===== src/rtl/rns_pkg.sv =====
// Shared types and default moduli for the 8-digit residue number system datapath.
package rns_pkg;

  localparam int unsigned DIGIT_W    = 18;
  localparam int unsigned NUM_DIGITS = 8;

  localparam int unsigned MOD_DEF_0 = 131072;  // 2^17
  localparam int unsigned MOD_DEF_1 = 78125;   // 5^7
  localparam int unsigned MOD_DEF_2 = 177147;  // 3^11
  localparam int unsigned MOD_DEF_3 = 117649;  // 7^6
  localparam int unsigned MOD_DEF_4 = 161051;  // 11^5
  localparam int unsigned MOD_DEF_5 = 28561;   // 13^4
  localparam int unsigned MOD_DEF_6 = 83521;   // 17^4
  localparam int unsigned MOD_DEF_7 = 130321;  // 19^4

  typedef logic [DIGIT_W-1:0] rns_digit_t;
  typedef rns_digit_t [NUM_DIGITS-1:0] rns_word_t;

  typedef enum logic [1:0] {
    StIdle,
    StConv,
    StFix,
    StDone
  } state_e;

endpackage


===== src/rtl/rns_horner_step.sv =====
// One Horner step: (16*r + nibble) mod Mod, reduced by a fixed subtraction chain.
module rns_horner_step
  import rns_pkg::*;
#(
  parameter int unsigned Mod = MOD_DEF_0
) (
  input  logic [DIGIT_W-1:0] r_i,
  input  logic [3:0]         nibble_i,
  output logic [DIGIT_W-1:0] r_o
);

  localparam int unsigned AccW = DIGIT_W + 4;

  localparam logic [AccW-1:0] M8 = AccW'(Mod * 8);
  localparam logic [AccW-1:0] M4 = AccW'(Mod * 4);
  localparam logic [AccW-1:0] M2 = AccW'(Mod * 2);
  localparam logic [AccW-1:0] M1 = AccW'(Mod);

  logic [AccW-1:0] acc0, acc1, acc2, acc3;

  // r_i < Mod bounds acc0 below 16*Mod, so each stage halves the remaining range.
  always_comb begin
    acc0 = {r_i, nibble_i};
    acc1 = (acc0 >= M8) ? acc0 - M8 : acc0;
    acc2 = (acc1 >= M4) ? acc1 - M4 : acc1;
    acc3 = (acc2 >= M2) ? acc2 - M2 : acc2;
    r_o  = (acc3 >= M1) ? DIGIT_W'(acc3 - M1) : DIGIT_W'(acc3);
  end

endmodule


===== src/rtl/rns_fwd_conv_seq.sv =====
// Sequential binary-to-RNS forward converter: signed 64-bit in, 8 residue digits out,
// 4 bits per clock across all digits in parallel.
module rns_fwd_conv_seq
  import rns_pkg::*;
#(
  parameter int unsigned MOD_0 = MOD_DEF_0,
  parameter int unsigned MOD_1 = MOD_DEF_1,
  parameter int unsigned MOD_2 = MOD_DEF_2,
  parameter int unsigned MOD_3 = MOD_DEF_3,
  parameter int unsigned MOD_4 = MOD_DEF_4,
  parameter int unsigned MOD_5 = MOD_DEF_5,
  parameter int unsigned MOD_6 = MOD_DEF_6,
  parameter int unsigned MOD_7 = MOD_DEF_7
) (
  input  logic               clk,
  input  logic               rst_n,
  input  logic               in_valid,
  output logic               in_ready,
  input  logic [63:0]        in_data,
  output logic               out_valid,
  input  logic               out_ready,
  output logic [DIGIT_W-1:0] dig_0,
  output logic [DIGIT_W-1:0] dig_1,
  output logic [DIGIT_W-1:0] dig_2,
  output logic [DIGIT_W-1:0] dig_3,
  output logic [DIGIT_W-1:0] dig_4,
  output logic [DIGIT_W-1:0] dig_5,
  output logic [DIGIT_W-1:0] dig_6,
  output logic [DIGIT_W-1:0] dig_7,
  output logic               out_neg
);

  localparam int unsigned MODS [NUM_DIGITS] = '{MOD_0, MOD_1, MOD_2, MOD_3,
                                                MOD_4, MOD_5, MOD_6, MOD_7};

  state_e      state_q, state_d;
  logic        sign_q, sign_d;
  logic [63:0] mag_q, mag_d;
  logic [3:0]  cnt_q, cnt_d;
  rns_word_t   r_q, r_d;
  rns_word_t   dig_q, dig_d;
  logic        neg_q, neg_d;
  rns_word_t   step;

  // Magnitude is shifted left each CONV cycle, so the top nibble is always the next one.
  for (genvar g = 0; g < NUM_DIGITS; g++) begin : g_step
    rns_horner_step #(
      .Mod(MODS[g])
    ) u_step (
      .r_i     (r_q[g]),
      .nibble_i(mag_q[63:60]),
      .r_o     (step[g])
    );
  end

  always_comb begin
    state_d = state_q;
    sign_d  = sign_q;
    mag_d   = mag_q;
    cnt_d   = cnt_q;
    r_d     = r_q;
    dig_d   = dig_q;
    neg_d   = neg_q;
    unique case (state_q)
      StIdle: begin
        if (in_valid) begin
          sign_d  = in_data[63];
          // -2^63 negates to 2^63, which is representable as unsigned.
          mag_d   = in_data[63] ? (64'd0 - in_data) : in_data;
          r_d     = '0;
          cnt_d   = 4'd15;
          state_d = StConv;
        end
      end
      StConv: begin
        r_d   = step;
        mag_d = {mag_q[59:0], 4'h0};
        cnt_d = cnt_q - 4'd1;
        if (cnt_q == 4'd0) begin
          state_d = StFix;
        end
      end
      StFix: begin
        for (int unsigned i = 0; i < NUM_DIGITS; i++) begin
          dig_d[i] = (sign_q && (r_q[i] != '0)) ? rns_digit_t'(MODS[i]) - r_q[i] : r_q[i];
        end
        neg_d   = sign_q;
        state_d = StDone;
      end
      StDone: begin
        if (out_ready) begin
          state_d = StIdle;
        end
      end
      default: state_d = StIdle;
    endcase
  end

  always_ff @(posedge clk or negedge rst_n) begin
    if (!rst_n) begin
      state_q <= StIdle;
      sign_q  <= 1'b0;
      mag_q   <= '0;
      cnt_q   <= '0;
      r_q     <= '0;
      dig_q   <= '0;
      neg_q   <= 1'b0;
    end else begin
      state_q <= state_d;
      sign_q  <= sign_d;
      mag_q   <= mag_d;
      cnt_q   <= cnt_d;
      r_q     <= r_d;
      dig_q   <= dig_d;
      neg_q   <= neg_d;
    end
  end

  assign in_ready  = (state_q == StIdle);
  assign out_valid = (state_q == StDone);
  assign out_neg   = neg_q;
  assign dig_0     = dig_q[0];
  assign dig_1     = dig_q[1];
  assign dig_2     = dig_q[2];
  assign dig_3     = dig_q[3];
  assign dig_4     = dig_q[4];
  assign dig_5     = dig_q[5];
  assign dig_6     = dig_q[6];
  assign dig_7     = dig_q[7];

endmodule


===== config.mk =====
export PLATFORM = asap7
export DESIGN_NAME = rns_fwd_conv_seq
export DESIGN_NICKNAME = d
export VERILOG_FILES = /design/src/rtl/rns_pkg.sv /design/src/rtl/rns_horner_step.sv /design/src/rtl/rns_fwd_conv_seq.sv
export SDC_FILE = /design/constraint.sdc
export NUM_CORES = 2
export LEC_CHECK = 0
export BUFFER_PORTS_ARGS = -buffer_cell BUFx3_ASAP7_75t_R
export CAP_MARGIN = 20
export CORE_MARGIN = 3
export CORE_UTILIZATION = 57
export CORNER = TC
export DETAILED_ROUTE_END_ITERATION = 10
export PLACE_DENSITY = 0.75
export SYNTH_ARGS = -nofsm -noshare
export SYNTH_HDL_FRONTEND = slang
export SYNTH_SLANG_ARGS = --single-unit

===== constraint.sdc =====
# times in ps, capacitances in fF
create_clock -name clk -period 1350 [get_ports clk]
set_input_delay 0 -clock clk [delete_from_list [all_inputs] [get_ports clk]]
set_output_delay 0 -clock clk [all_outputs]
set_load 1 [all_outputs]

==> flow_summary.json <==
{
  "gr-total-overflow": 0,
  "grt_pass1_vias": 40010,
  "ys_warn_count": 1,
  "top_usage_layer": "M2",
  "maxCapViolations": 0,
  "r2r-start": "r_q[108]",
  "gr-usage-m3_pct": 24.58,
  "die_h_um": 37.66,
  "cts_tree": "built",
  "crit_required_ps": 1438,
  "cts_num_sinks": 360,
  "avgRoutedWirePerCell_um": 2.731,
  "grt_pass1_wl_um": 22220,
  "dr_wl_m4_um": 1964,
  "reg2reg_slack_ps": 236,
  "tightest_slew_ps": 291.6,
  "root_buffer": "BUFx8",
  "fin_skew_ps": 11.53,
  "vias": 46600,
  "drc": 0,
  "maxSlewHeadroom_pct": 8.874,
  "grt_setup_unrepaired": "false",
  "design.die.area_um2": 1418,
  "post-cts-setup-buffers": 0,
  "ys_types": 42,
  "dieWidth_um": 37.66,
  "synth_common_cells": "XNOR2x2, AO21x1, AND2x2, INVx1, DFFASRHQNx1",
  "m2Wirelength_um": 5135,
  "htreeDepth": 1,
  "grtUsagem4_pct": 3.035,
  "netlist.area_leader.share_pct": 23.89,
  "run_status": "complete, no violations",
  "drive_gt1_share_pct": 41.21,
  "startpoint_type": "register",
  "min_period_ps": 1114,
  "cts_buffer_depth": 3,
  "synth_area_per_cell_um2": 0.1276,
  "hold_buffers": 317,
  "critPathMaxFanout": 20,
  "yosysTopAreaCell": "DFFASRHQNx1",
  "critical_path.endpoint_type": "register",
  "drv_slew": 0,
  "clock_latency_ps": 101,
  "multi_input_area_um2": 395.5,
  "dp_hpwl_um": 10560,
  "cts_buffers": 23,
  "ant_nets": 0,
  "syn_inst": 4476,
  "fin_nets": 5181,
  "hp-class": "primary input to asynchronous set/reset pin",
  "synth.area.top_cells": "DFFASRHQNx1, XNOR2x2, AO21x1, AND2x2, OA21x2",
  "reg2reg_to": "r_q[124]",
  "rows": 116,
  "grt_max_degree": 137,
  "yosysMostFrequentCell": "XNOR2x2",
  "antenna_cells": 0,
  "io_pins": 215,
  "netlist_area_um2": 571.2,
  "gp_congestion": 0.6401,
  "synth_flop_cell": "DFFASRHQNx1",
  "wirelength_um": 14800,
  "setup_viol": 0,
  "ff_latch_area_um2": 136.5,
  "core_um2": 989.4,
  "dr.pass1.iters": 4,
  "reg2reg_depth": 19,
  "route.m3.wl_um": 7340,
  "synth-seq-cells": 360,
  "fillers": 5255,
  "path_clk_slew_ps": 18,
  "path_class": "register to register",
  "drt_iter0_drc": 1252,
  "async_flop_share_pct": 100.0,
  "finalHoldViolations": 0,
  "tns_ps": 0,
  "cp.arrival_ps": 1202,
  "initial_utilization_pct": 57.73,
  "portBuffers": 214,
  "post-route-period-util_pct": 82.55,
  "areaGrowthSynthToFinish_pct": 9.690,
  "yosysSeqAreaShare_pct": 23.89,
  "via_per_inst": 8.599,
  "fmax_ghz": 0.8974,
  "grt_usage_pct": 11.82,
  "m2_usage_pct": 27.79
}
[placed cells by master (no fill, tap or decap), types with 90 or more instances in the layout]
| master | instances |
|---|---|
| TIEHIx1 | 360 |
| AND3x1 | 199 |
| AO21x1 | 399 |
| NOR2x1 | 121 |
| BUFx2 | 320 |
| BUFx3 | 235 |
| OR3x1 | 201 |
| DFFASRHQNx1 | 360 |
| OA21x2 | 224 |
| AND2x2 | 390 |
| XNOR2x2 | 444 |
| OA211x2 | 90 |
| INVx1 | 383 |
| OR2x2 | 96 |
| OAI21x1 | 117 |
| NAND2x1 | 215 |
[metal layers]
layer  vias to the layer above  part of all wire (%)
M7                           -                 0.041
M4                         387                    13
M5                          20                   2.3
M3                        3616                    50
M6                           2                 0.068
M2                       25690                    35
M1                       16880                     -
[registers in the layout (all words and copies together) (netlist names)]
signal	cells
mag_q	64
r_q	144
sign_q	1
dig_4	18
dig_7	18
state_q	2
dig_5	18
dig_3	18
dig_2	18
out_neg	1
dig_0	18
cnt_q	4
dig_6	18
dig_1	18
[worst max-delay path by stage]
stage | startpoint | endpoint | slack [ps] | cells past startpoint
finish | r_q[108] | r_q[124] | 236 | 19
floorplan | r_q[73] | r_q[77] | 436 | 26
global route | r_q[109] | r_q[124] | 212 | 19
CTS | r_q[40] | r_q[43] | 259 | 19
global placement | r_q[40] | r_q[43] | 276 | 19
detailed placement | r_q[108] | r_q[108] | 264 | 19
[final cells by class]
class	count	share of cell area (%)
tie	360	2.513
tap	291	1.354
clock inverter	10	0.1908
inverter	384	2.683
timing repair buffer	557	7.112
clock buffer	30	1.243
multi-input combinational	3427	63.12
sequential	360	21.78
[worst max-delay path, cell delays in order (launching register included)]
cell and delay [ps]:
DFFASRHQNx1 108, AND2x2 55, NAND2x1 31, AO21x1 34, AO21x1 87, AO21x1 54, AND5x1 51, AND5x1 45
AOI221x1 72, NAND2x1 99, AOI21x1 24, OR3x1 33, OR4x1 64, NAND2x1 63, OR3x1 34, AND2x2 21
AO221x1 52, AOI21x1 74, AND2x2 47, OR4x1 37
[metrics by stage]
stage	cells	util, %	setup WS [ps]	cell area [um^2]	hold WS (ps)
after floorplan	4835	-	436.2	586.9	-21.16
after global placement	5062	60.07	275.8	594.3	16.01
after detailed placement	5062	60.07	264.1	594.3	16.48
after CTS	5419	63.32	258.8	626.5	0.04401
after global routing	5419	63.32	211.8	626.5	9.706
final	5419	63.32	235.6	626.5	7.925
[logic make-up after synthesis]
logic type	Yosys count	synth area share [%]
buffers and inverters	688	6.861
and+or+nand+nor	1521	24.97
DFF	360	23.89
AOI/OAI and AO/OA	1365	29.15
other	1	0.007658
adders and majority gates	13	0.2987
xor gates and xnor gates	528	14.83
Power is not shown: default switching activity piles up to over one toggle a cycle in this logic, so the estimate is an artifact.
